**src/rtl/register_file_mp_if.sv**
```systemverilog
// Bundle of register-file signals shared by issue/writeback (master) and the file (slave).
// Read data/busy are combinational; writes and reserves take effect at the next clock edge.
// No backpressure: every write and reserve presented is accepted.
interface register_file_mp_if #(
  parameter int REG_ADDR_WIDTH = 4,
  parameter int DATA_WIDTH     = 8,
  parameter int NUM_READ       = 2,
  parameter int NUM_WRITE      = 2
);
  logic [NUM_WRITE-1:0]                write_en;
  logic [NUM_WRITE*REG_ADDR_WIDTH-1:0] regw;
  logic [NUM_WRITE*DATA_WIDTH-1:0]     dataw;
  logic [NUM_READ*REG_ADDR_WIDTH-1:0]  reg_rd;
  logic [NUM_READ*DATA_WIDTH-1:0]      data_rd;
  logic [NUM_READ-1:0]                 busy_rd;
  logic                                reserve_en;
  logic [REG_ADDR_WIDTH-1:0]           reserve_addr;
  logic                                any_busy;

  modport master (
    output write_en, regw, dataw, reg_rd, reserve_en, reserve_addr,
    input  data_rd, busy_rd, any_busy
  );

  modport slave (
    input  write_en, regw, dataw, reg_rd, reserve_en, reserve_addr,
    output data_rd, busy_rd, any_busy
  );
endinterface

```
**src/rtl/register_file_mp.sv**
```systemverilog
// Multi-ported register file with optional write-to-read bypass and per-register busy scoreboard.
// Latency: reads 0 cycles (combinational), writes and reserves visible 1 cycle after the edge.
// No backpressure: all ports accept every cycle; r0 reads zero and is never busy.
module register_file_mp #(
  parameter int REG_ADDR_WIDTH = 4,
  parameter int DATA_WIDTH     = 8,
  parameter int NUM_READ       = 2,
  parameter int NUM_WRITE      = 2,
  parameter int BYPASS         = 1
) (
  input logic               clk,
  input logic               rst_n,
  register_file_mp_if.slave rf
);
  localparam int NUM_REGS = 1 << REG_ADDR_WIDTH;

  logic [DATA_WIDTH-1:0] regs_q [NUM_REGS];
  logic [DATA_WIDTH-1:0] regs_d [NUM_REGS];
  logic [NUM_REGS-1:0]   busy_q;
  logic [NUM_REGS-1:0]   busy_d;

  // Packed views of the flattened port buses.
  logic [NUM_WRITE-1:0][REG_ADDR_WIDTH-1:0] waddr;
  logic [NUM_WRITE-1:0][DATA_WIDTH-1:0]     wdata;
  logic [NUM_READ-1:0][REG_ADDR_WIDTH-1:0]  raddr;
  logic [NUM_READ-1:0][DATA_WIDTH-1:0]      rd_dat;
  logic [NUM_READ-1:0][DATA_WIDTH-1:0]      rd_byp;
  logic [NUM_READ-1:0]                      rd_hit;
  logic [NUM_READ-1:0]                      rd_busy;

  assign waddr = rf.regw;
  assign wdata = rf.dataw;
  assign raddr = rf.reg_rd;

  // Next state: writes applied in ascending port order so the highest port wins;
  // a reserve is applied last so a newly issued producer keeps the register busy.
  always_comb begin
    regs_d = regs_q;
    busy_d = busy_q;
    for (int k = 0; k < NUM_WRITE; k++) begin
      if (rf.write_en[k] && (waddr[k] != '0)) begin
        regs_d[waddr[k]] = wdata[k];
        busy_d[waddr[k]] = 1'b0;
      end
    end
    if (rf.reserve_en && (rf.reserve_addr != '0)) begin
      busy_d[rf.reserve_addr] = 1'b1;
    end
    regs_d[0] = '0;
    busy_d[0] = 1'b0;
  end

  // Storage and scoreboard; reset discards data and pending reservations at once.
  always_ff @(posedge clk or negedge rst_n) begin
    if (!rst_n) begin
      for (int i = 0; i < NUM_REGS; i++) begin
        regs_q[i] <= '0;
      end
      busy_q <= '0;
    end else begin
      regs_q <= regs_d;
      busy_q <= busy_d;
    end
  end

  // Read ports: r0 is zero; a same-cycle write (when bypassing) supplies data and masks busy.
  // Bypass is gated by rst_n so nothing leaks through while the file is held in reset.
  always_comb begin
    rd_dat  = '0;
    rd_byp  = '0;
    rd_hit  = '0;
    rd_busy = '0;
    for (int p = 0; p < NUM_READ; p++) begin
      if ((BYPASS != 0) && rst_n && (raddr[p] != '0)) begin
        for (int k = 0; k < NUM_WRITE; k++) begin
          if (rf.write_en[k] && (waddr[k] == raddr[p])) begin
            rd_hit[p] = 1'b1;
            rd_byp[p] = wdata[k];
          end
        end
      end
      if (raddr[p] == '0) begin
        rd_dat[p] = '0;
      end else if (rd_hit[p]) begin
        rd_dat[p] = rd_byp[p];
      end else begin
        rd_dat[p] = regs_q[raddr[p]];
      end
      rd_busy[p] = busy_q[raddr[p]] & ~rd_hit[p];
    end
  end

  assign rf.data_rd  = rd_dat;
  assign rf.busy_rd  = rd_busy;
  assign rf.any_busy = |busy_q[NUM_REGS-1:1];

endmodule

```
**src/flat_wrapper.sv**
```systemverilog
// flat-port wrapper written by rule: the top's interface ports become plain ports
module register_file_mp_flat 
#(
  parameter int REG_ADDR_WIDTH = 4,
  parameter int DATA_WIDTH     = 8,
  parameter int NUM_READ       = 2,
  parameter int NUM_WRITE      = 2,
  parameter int BYPASS         = 1
)
  (clk, rst_n, rf_write_en, rf_regw, rf_dataw, rf_reg_rd, rf_reserve_en, rf_reserve_addr, rf_data_rd, rf_busy_rd, rf_any_busy);
  register_file_mp_if #(.REG_ADDR_WIDTH(REG_ADDR_WIDTH), .DATA_WIDTH(DATA_WIDTH), .NUM_READ(NUM_READ), .NUM_WRITE(NUM_WRITE)) rf_i ();
  input logic clk;
  input logic rst_n;
  input wire logic [$bits(rf_i.write_en)-1:0] rf_write_en;
  input wire logic [$bits(rf_i.regw)-1:0] rf_regw;
  input wire logic [$bits(rf_i.dataw)-1:0] rf_dataw;
  input wire logic [$bits(rf_i.reg_rd)-1:0] rf_reg_rd;
  input wire logic [$bits(rf_i.reserve_en)-1:0] rf_reserve_en;
  input wire logic [$bits(rf_i.reserve_addr)-1:0] rf_reserve_addr;
  output wire logic [$bits(rf_i.data_rd)-1:0] rf_data_rd;
  output wire logic [$bits(rf_i.busy_rd)-1:0] rf_busy_rd;
  output wire logic [$bits(rf_i.any_busy)-1:0] rf_any_busy;
  assign rf_i.write_en = rf_write_en;
  assign rf_i.regw = rf_regw;
  assign rf_i.dataw = rf_dataw;
  assign rf_i.reg_rd = rf_reg_rd;
  assign rf_i.reserve_en = rf_reserve_en;
  assign rf_i.reserve_addr = rf_reserve_addr;
  assign rf_data_rd = rf_i.data_rd;
  assign rf_busy_rd = rf_i.busy_rd;
  assign rf_any_busy = rf_i.any_busy;
  register_file_mp #(.REG_ADDR_WIDTH(REG_ADDR_WIDTH), .DATA_WIDTH(DATA_WIDTH), .NUM_READ(NUM_READ), .NUM_WRITE(NUM_WRITE), .BYPASS(BYPASS)) u_core (.clk(clk), .rst_n(rst_n), .rf(rf_i));
endmodule
```
**config.mk**
```make
export PLATFORM = ihp-sg13g2
export DESIGN_NAME = register_file_mp_flat
export DESIGN_NICKNAME = d
export VERILOG_FILES = /design/src/rtl/register_file_mp_if.sv /design/src/rtl/register_file_mp.sv /design/src/flat_wrapper.sv
export SDC_FILE = /design/constraint.sdc
export NUM_CORES = 1
export LEC_CHECK = 0
export ABC_AREA = 1
export BUFFER_PORTS_ARGS = -buffer_cell sg13g2_buf_2
export CAP_MARGIN = 20
export CORE_MARGIN = 20
export CORE_UTILIZATION = 45
export CTS_BUF_LIST = sg13g2_buf_8
export CTS_CLUSTER_DIAMETER = 60
export DETAILED_ROUTE_END_ITERATION = 16
export MAX_ROUTING_LAYER = Metal4
export SYNTH_ARGS = -nofsm -noshare
export SYNTH_HDL_FRONTEND = slang
export SYNTH_SLANG_ARGS = --single-unit
```
**constraint.sdc**
```tcl
create_clock -name clk -period 1.7 [get_ports clk]
set_clock_uncertainty 0.05 [all_clocks]
set_input_delay 0.425 -clock clk [delete_from_list [all_inputs] [get_ports clk]]
set_output_delay 0.425 -clock clk [all_outputs]
set_load 0.05 [all_outputs]
```
# Word-level counts from Yosys, hierarchy flattened
# Cells that the tools add are included.
# totals
ff_bits	135
input_bits	41
# classes
n_eq_ne	4
reduce_logical	22
n_bitwise	13
n_lt_le_gt_ge	14
muxes	43
# ops
operator	count
$bwmux 128	2
$mux 128	1
$mux 8	16
$mux 120	1
$bmux 8 s4	2
$demux 8 s4	2
$mux 16	3
$and 16x16->16	2
$not 16->16	2
$lt 4x5->1 const B	5
$ge 5x5->1 const B	4
$not 4->5	4
$reduce_bool 4->1	5
$eq 4x4->1	4
$or 16x16->16	1
$reduce_or 15->1	1
$logic_and 1x1->1	14
$demux 1 s4	3
$ge 4x1->1 const B	3
$mux 1	11
$lt 5x1->1 const B	2
$bmux 1 s4	2
$logic_not 4->1	2
$and 1x1->1	2
$not 1->1	2

# Logic depth before layout (Yosys ltp)
# Gate-level depths: netlist of the first run.
# logic_depth
word_depth	11
mapped_depth	12

# Least setup slack after synthesis of the first run
# No wires, ideal clock.
# synth_timing
kind	input -> output
from	input port rf_reg_rd[0]
to	output port rf_busy_rd[0]
cell_stages	8
setup_slack_ns	-0.256
required_time_ns	1.225
arrival_ns	1.481
path_buffers	3
path_cell_list	buf_16 buf_16 nor2_2 a21oi_1 nand2_2 buf_8 inv_8 nor3_1
# synth_between
elab_chain_len	7
word_cells_on_any_way	13
# synth_lines
element	line	text
start, declared	flat_wrapper.sv:17	input wire logic [$bits(rf_i.reg_rd)-1:0] rf_reg_rd;
$eq 4x4->1	register_file_mp.sv:76	if (rf.write_en[k] && (waddr[k] == raddr[p])) begin
$logic_and 1x1->1	register_file_mp.sv:76	
$mux 1 (2 in a row)	register_file_mp.sv:76	
$mux 1	register_file_mp.sv:74	if ((BYPASS != 0) && rst_n && (raddr[p] != '0)) begin
$not 1->1	register_file_mp.sv:89	rd_busy[p] = busy_q[raddr[p]] & ~rd_hit[p];
$and 1x1->1 *	register_file_mp.sv:89	
end, declared	flat_wrapper.sv:21	output wire logic [$bits(rf_i.busy_rd)-1:0] rf_busy_rd;
# Mark *: on every way between the ends. The rest lies on a longest branch, timed or not. The select of a mux whose other input is x is not followed.

# Worst setup path in the final report of the first run
# layout_timing
from	input port rf_reg_rd[6]
to	output port rf_data_rd[13]
# layout_between
elab_chain_len	7
word_cells_on_any_way	19
# layout_lines
element	line	text
branches (longest 6 deep; another with $bmux 8 s4)	n/a	
$mux 8 *	register_file_mp.sv:82	if (raddr[p] == '0) begin
end, declared	flat_wrapper.sv:20	output wire logic [$bits(rf_i.data_rd)-1:0] rf_data_rd;
# Mark *: on every way between the ends. The select of a mux whose other input is x is not followed.

==> impl_metrics.yaml, run 1 <==
synthesis:
  yosysWarnings: 1
  synthSimpleGateAreaFrac_pct: 31.9
  synth_comb_area_leader: "simple AND/OR/NAND/NOR gates"
  synth.net_count: 1498
  synth_compound_area_share_pct: 17.2
  muxShareOfSynthArea_pct: 0
  synth_area_mm2: 0.0185
  yosysUniqueCellTypes: 29
  netlist_instances: 1457
  synth-seq-cells: 135
  synth_xor_area_share_pct: 0.472
  syn_area_per_cell_um2: 12.7
  yosysSeqAreaShare_pct: 35.8
cts:
  cts_made_buffers: 49
  path_clk_slew_ps: 20
  htree_levels: 5
  cts_tree: "built"
  cts_hold_buf: 0
  clockBufferDepth: 3
  insertion_delay_ps: 300
  clockRootBuffer: "buf_8"
  cts.sinks: 135
setup_path:
  crit_path_end: "rf_data_rd[13]"
  cp_num_cells: 13
  cp.required_ps: 1220
  cp_num_buf_inv: 5
  critPathTopFamily: "simple AND/OR/NAND/NOR gates"
  reg2reg_depth: 2
  crit_start: "rf_reg_rd[6]"
  r2r_start: "u_core.regs_q[28]$_DFF_PN0_"
  reg2reg_setup_slack_ps: 1110
  path_cells: "buf_16 -> buf_16 -> nor2_2 -> inv_2 -> buf_1 -> nor2_2 -> o21ai_1 -> nand2_1 -> nor2_2 -> nor2_2 -> nand2_2 -> nand2_2 -> buf_8"
  endpoint_kind: "output pin"
  startpoint_type: "input port"
  slowest_stage: "nor2_2"
  slowest_delay_ps: 120
  crit_type: "in -> out"
  timing.rr.end: "u_core.regs_q[28]$_DFF_PN0_"
  cpMostUsedCell: "nor2_2"
  cp_max_fo: 6
  arrival_ps: 1450
grt:
  grt_first_pass_wirelength_mm: 83.7
  overflow: 0
  antenna_found_initial: 0
  grt_pass1_vias: 11100
  grt_use_total_pct: 17.8
  grt_max_degree: 17
placed_design:
  dpl_worst_slack_ps: -336
  port_buffers: 59
  globalplace.congestion: 0.783
  dpl.hpwl_mm: 45.9
  placed_area_mm2: 0.0198
routing:
  avgViaCountPerCell: 6.66
  route.final.wire_length_mm: 57.9
  dr.pass1.iters: 5
  wl_per_cell_um: 33.5
  drt_iter0_drc: 1004
  vias: 11500
  postRouteAntennaNets: 0
  drc_errors: 0
pwr:
  powerDensity_mw_per_mm2: 502
  leakage_uw: 1.24
  finalPower_uw: 11200
  vdd_drop_max_mv: 13.6
sta:
  timing.final.ws_setup_ps: -228
  hold_viol: 0
  worst_slew_pin_slew_ps: 397
  drv_slew: 0
  setup_tns_ps: -2570
  max_clock_freq_mhz: 519
  rsz0062_at_grt: "true"
  slew_headroom_pct: 84.2
  finalSetupViolCount: 18
  finalCritPeriodShare_pct: 113
  min_period_ps: 1930
  drv_fanout: 1
finish:
  seq_area_mm2: 0.00661
  multi_input_area_mm2: 0.00944
  nets: 1762
  stdcell_area_mm2: 0.0224
  layout-drive-gt1-share_pct: 22.9
  n_antenna_cell: 0
  fill_cells: 2276
  post-route-util_pct: 56.3
  syn_to_final_growth_pct: 21.0
run_status:
  status: "complete, but fails checks"
  violations: "max-fanout violations, negative setup slack"
floorplan:
  ios: 60
  core_mm2: 0.0397
  rows: 52
  die_y_um: 243
  dieArea_mm2: 0.0589
  nWellTaps: 0
  die_x_um: 243
  start_util_pct: 46.5
hold_path:
  hold_class: "reg -> reg"
  whs_path_depth: 2
job:
  maxCapViolations: 0
-- metal layers --
layer	up-vias	part of all wire (%)	wire length (um)	global-route usage, %
Metal1	5439	-	-	-
Metal2	5374	41	23700	27.6
Metal3	676	50	29200	23.5
Metal4	0	8.6	5000	0.816
Metal5	-	0	0	-
-- tightest hold or removal path, delay by kind of cell, from the launching register on --
family           cells  cell delay, ps
AND/OR/NAND/NOR      2              90
flip-flops           1             170
-- cells by family after synthesis --
logic type | after synthesis
compound gates | 329
buf+inv | 278
flops | 135
simple gates | 709
xor+xnor | 6
-- synthesized netlist by cell type (all sizes together) --
cell type | count | area [um^2]
nand2b | 16 | 145
a221oi | 5 | 72.6
a21oi | 87 | 789
o21ai | 144 | 1310
nand4 | 1 | 10.9
nand3 | 142 | 1290
inv | 164 | 1040
dfrbpq | 135 | 6610
xnor2 | 2 | 29.0
buf | 114 | 1660
a22oi | 93 | 1010
nor2 | 113 | 922
nand2 | 377 | 2920
and2 | 11 | 99.8
xor2 | 4 | 58.1
nor4 | 8 | 87.1
nor2b | 12 | 120
nor3 | 29 | 307
-- cell usage in the layout, fill, tap and decap left out, drive strengths merged --
master,Yosys,final
a21oi,87,87
a221oi,5,5
a22oi,93,93
and2,11,11
buf,114,376
dfrbpq,135,135
inv,164,171
nand2,377,377
nand2b,16,16
nand3,142,142
nand4,1,1
nor2,113,113
nor2b,12,12
nor3,29,29
nor4,8,8
o21ai,144,144
xnor2,2,2
xor2,4,4
-- metrics by stage --
stage | hold slack (ps) | instances
floorplan | 234 | 1457
global placement | 250 | 1653
detailed placement | 252 | 1653
CTS | 253 | 1720
global route | 248 | 1726
finish | 255 | 1726
-- power by group --
| part | total [uW] | internal [uW] | switching [uW] |
|---|---|---|---|
| sequential | 5660 | 5270 | 382 |
| combinational | 2330 | 944 | 1390 |
| clock | 3230 | 2120 | 1110 |
| total | 11200 | 8340 | 2880 |
-- registers in the layout, summed over array words and instances, names as in the netlist --
register       cells
u_core.busy_q     15
u_core.regs_q    120
-- cell type report --
class | count | area share [%]
Sequential cell | 135 | 29.6
Inverter | 164 | 4.89
Timing Repair Buffer | 327 | 18.0
Clock inverter | 7 | 0.170
Multi-Input combinational cell | 1044 | 42.2
Clock buffer | 49 | 5.17
-- how the worst min path moves through the flow --
stage,from,to,slack [ps]
floorplan,u_core.regs_q[26]$_DFF_PN0_,u_core.regs_q[26]$_DFF_PN0_,230
global placement,u_core.regs_q[88]$_DFF_PN0_,u_core.regs_q[88]$_DFF_PN0_,250
detailed placement,u_core.regs_q[88]$_DFF_PN0_,u_core.regs_q[88]$_DFF_PN0_,250
CTS,rf_reserve_addr[2],u_core.busy_q[7]$_DFF_PN0_,250
global route,rf_reserve_addr[2],u_core.busy_q[7]$_DFF_PN0_,250
finish,u_core.regs_q[88]$_DFF_PN0_,u_core.regs_q[88]$_DFF_PN0_,250
-- what timing repair did --
action,CTS,global route
pin swaps,59,30
hold endpoints to repair,0,0
resized for setup,135,44
setup buffers,13,6
setup endpoints to repair,18,18
Note: power is estimated with default switching activity, not from simulation.
==> run 2: changes to the inputs <==
--- a/config.mk
+++ b/config.mk
@@ -8,12 +8,15 @@
 export ABC_AREA = 1
 export BUFFER_PORTS_ARGS = -buffer_cell sg13g2_buf_2
 export CAP_MARGIN = 20
-export CORE_MARGIN = 20
-export CORE_UTILIZATION = 45
+export CELL_PAD_IN_SITES_DETAIL_PLACEMENT = 1
+export CELL_PAD_IN_SITES_GLOBAL_PLACEMENT = 2
+export CORE_MARGIN = 22
+export CORE_UTILIZATION = 40
 export CTS_BUF_LIST = sg13g2_buf_8
 export CTS_CLUSTER_DIAMETER = 60
 export DETAILED_ROUTE_END_ITERATION = 16
 export MAX_ROUTING_LAYER = Metal4
+export PLACE_DENSITY_LB_ADDON = 0.1
 export SYNTH_ARGS = -nofsm -noshare
 export SYNTH_HDL_FRONTEND = slang
 export SYNTH_SLANG_ARGS = --single-unit
==> impl_metrics.yaml, run 2 (synthesis gave the netlist of run 1 again) <==
run_status:
  status: "complete, but fails checks"
  violations: "max-fanout violations, negative setup slack"
grt:
  grt_pass1_vias: 11800
  antenna_found_initial: 0
  overflow: 0
  grt_first_pass_wirelength_mm: 93.1
  grt_use_total_pct: 17.7
  grt_max_degree: 17
sta:
  drv_fanout: 1
  slew_headroom_pct: 86.4
  hold_viol: 0
  rsz0062_at_grt: "true"
  drv_slew: 0
  setup_tns_ps: -3660
  min_period_ps: 1950
  finalCritPeriodShare_pct: 115
  timing.final.ws_setup_ps: -249
  max_clock_freq_mhz: 513
  worst_slew_pin_slew_ps: 342
  finalSetupViolCount: 18
placed_design:
  dp_cells: 1667
  placed_area_mm2: 0.0201
  globalplace.congestion: 0.657
  port_buffers: 59
  dpl.hpwl_mm: 52.3
cts:
  cts_made_buffers: 49
  cts.sinks: 135
  clockBufferDepth: 3
  insertion_delay_ps: 310
  clockRootBuffer: "buf_8"
  path_clk_slew_ps: 20
  cts_tree: "built"
  htree_levels: 5
setup_path:
  endpoint_kind: "output pin"
  cp_max_fo: 4
  crit_type: "in -> out"
  startpoint_type: "input port"
  reg2reg_setup_slack_ps: 1120
  slowest_delay_ps: 170
  slowest_stage: "nand3_1"
  critPathTopFamily: "simple AND/OR/NAND/NOR gates"
  path_cells: "buf_16 -> buf_16 -> xor2_1 -> nor2_1 -> nand3_1 -> nand2_2 -> nand2_2 -> buf_8 -> buf_8 -> nand2_2 -> nand2_2 -> buf_8"
  cp_num_buf_inv: 5
  arrival_ps: 1470
  cpMostUsedCell: "nand2_2"
  cp.required_ps: 1220
  reg2reg_depth: 2
  timing.rr.end: "u_core.regs_q[28]$_DFF_PN0_"
  r2r_start: "u_core.regs_q[28]$_DFF_PN0_"
routing:
  wl_metal2_mm: 29.8
  wl_per_cell_um: 37.3
  drc_errors: 0
  drt_iter0_drc: 773
  dr_wl_metal4_mm: 2.92
  dr.pass1.iters: 5
  vias: 11400
  route.final.wire_length_mm: 64.6
  postRouteAntennaNets: 0
  avgViaCountPerCell: 6.57
  routed-wl-metal3_mm: 31.9
finish:
  mostFrequentLayoutCell: "nand2_1"
  most-common-layout-cells: "nand2_1 (305), buf_1 (167), o21ai_1 (144)"
  nets: 1767
  n_antenna_cell: 0
  reg_top3: "u_core.regs_q (120), u_core.busy_q (15)"
  fill_cells: 3329
  syn_to_final_growth_pct: 21.5
  layout-drive-gt1-share_pct: 21.6
  top_register: "u_core.regs_q"
  final_cells: 1731
  largest_reg_flops: 120
  stdcell_area_mm2: 0.0224
floorplan:
  die_x_um: 259
  ios: 60
  die_y_um: 259
  start_util_pct: 40.7
  nWellTaps: 0
  rows: 56
  dieArea_mm2: 0.0670
  core_mm2: 0.0454
pwr:
  vdd_drop_max_mv: 10.2
  leakage_uw: 1.42
  finalPower_uw: 11300
  powerDensity_mw_per_mm2: 505
hold_path:
  holdPathEnd: "u_core.regs_q[64]$_DFF_PN0_"
  min_from: "u_core.regs_q[64]$_DFF_PN0_"
  hold_class: "reg -> reg"
  whs_path_depth: 2
job:
  maxCapViolations: 0
run 2: changes by cell type in the layout (fill, tap and decap cells not counted), moves of 4 or more:
cell,change
nor2_1,+13
nor2_2,-13
buf_1,+5
buf_16,+5
buf_8,-5
nor3_1,+4
nor3_2,-4
run 2: per-layer routing:
layer / up-vias / GRT usage [%] / share of wire [%]
Metal4: 0 / 0.322 / 4.5
Metal1: 5444 / - / -
Metal5: - / - / 0
Metal2: 5580 / 28.6 / 46
Metal3: 345 / 22.9 / 49
run 2: timing repair:
item                                    4_1_cts  5_1_grt
pin swaps                                    41       23
hold endpoints to repair                      0        0
resized for setup                           133       27
endpoints found under the setup margin       18       18
setup buffers                                 7        4
hold buffers                                  0        0
run 2: layout make-up:
type	instances	area (um^2)	area share (%)
multi-input combinational	1044	9350	41.6
sequential	135	6610	29.5
timing repair buffer	332	4160	18.5
clock buffer	49	1160	5.15
inverter	164	1140	5.08
clock inverter	7	38.1	0.170
run 2: worst register-to-register path, delay by kind of cell, from the launching register on:
family / cells / stage delay, ps
AO/OA/AOI/OAI: 1 / 120
buffers and inverters: 1 / 50
flip-flops: 1 / 220
run 2: power breakdown:
part / internal [uW] / switching (uW)
clock network: 2120 / 1210
logic: 945 / 1410
registers: 5270 / 380
total: 8340 / 3000
run 2: worst max-delay path by stage:
stage,startpoint,to,slack [ps],cells after the start
3_5_place_dp,rf_reg_rd[0],rf_data_rd[5],-440,11
2_1_floorplan,rf_reg_rd[0],rf_busy_rd[0],-50,8
3_3_place_gp,rf_reg_rd[0],rf_data_rd[5],-470,11
6_report,rf_reg_rd[6],rf_data_rd[8],-250,12
5_1_grt,rf_reg_rd[6],rf_data_rd[10],-330,13
4_1_cts,rf_reg_rd[6],rf_data_rd[11],-240,12
run 2: through the flow:
step	setup slack, ps	utilization [%]	hold WS, ps
after CTS	-238	49.1	254
after global routing	-333	49.4	254
after global placement	-470	44.2	246
after floorplan	-52.2	-	234
final	-249	49.4	256
after detailed placement	-444	44.2	251
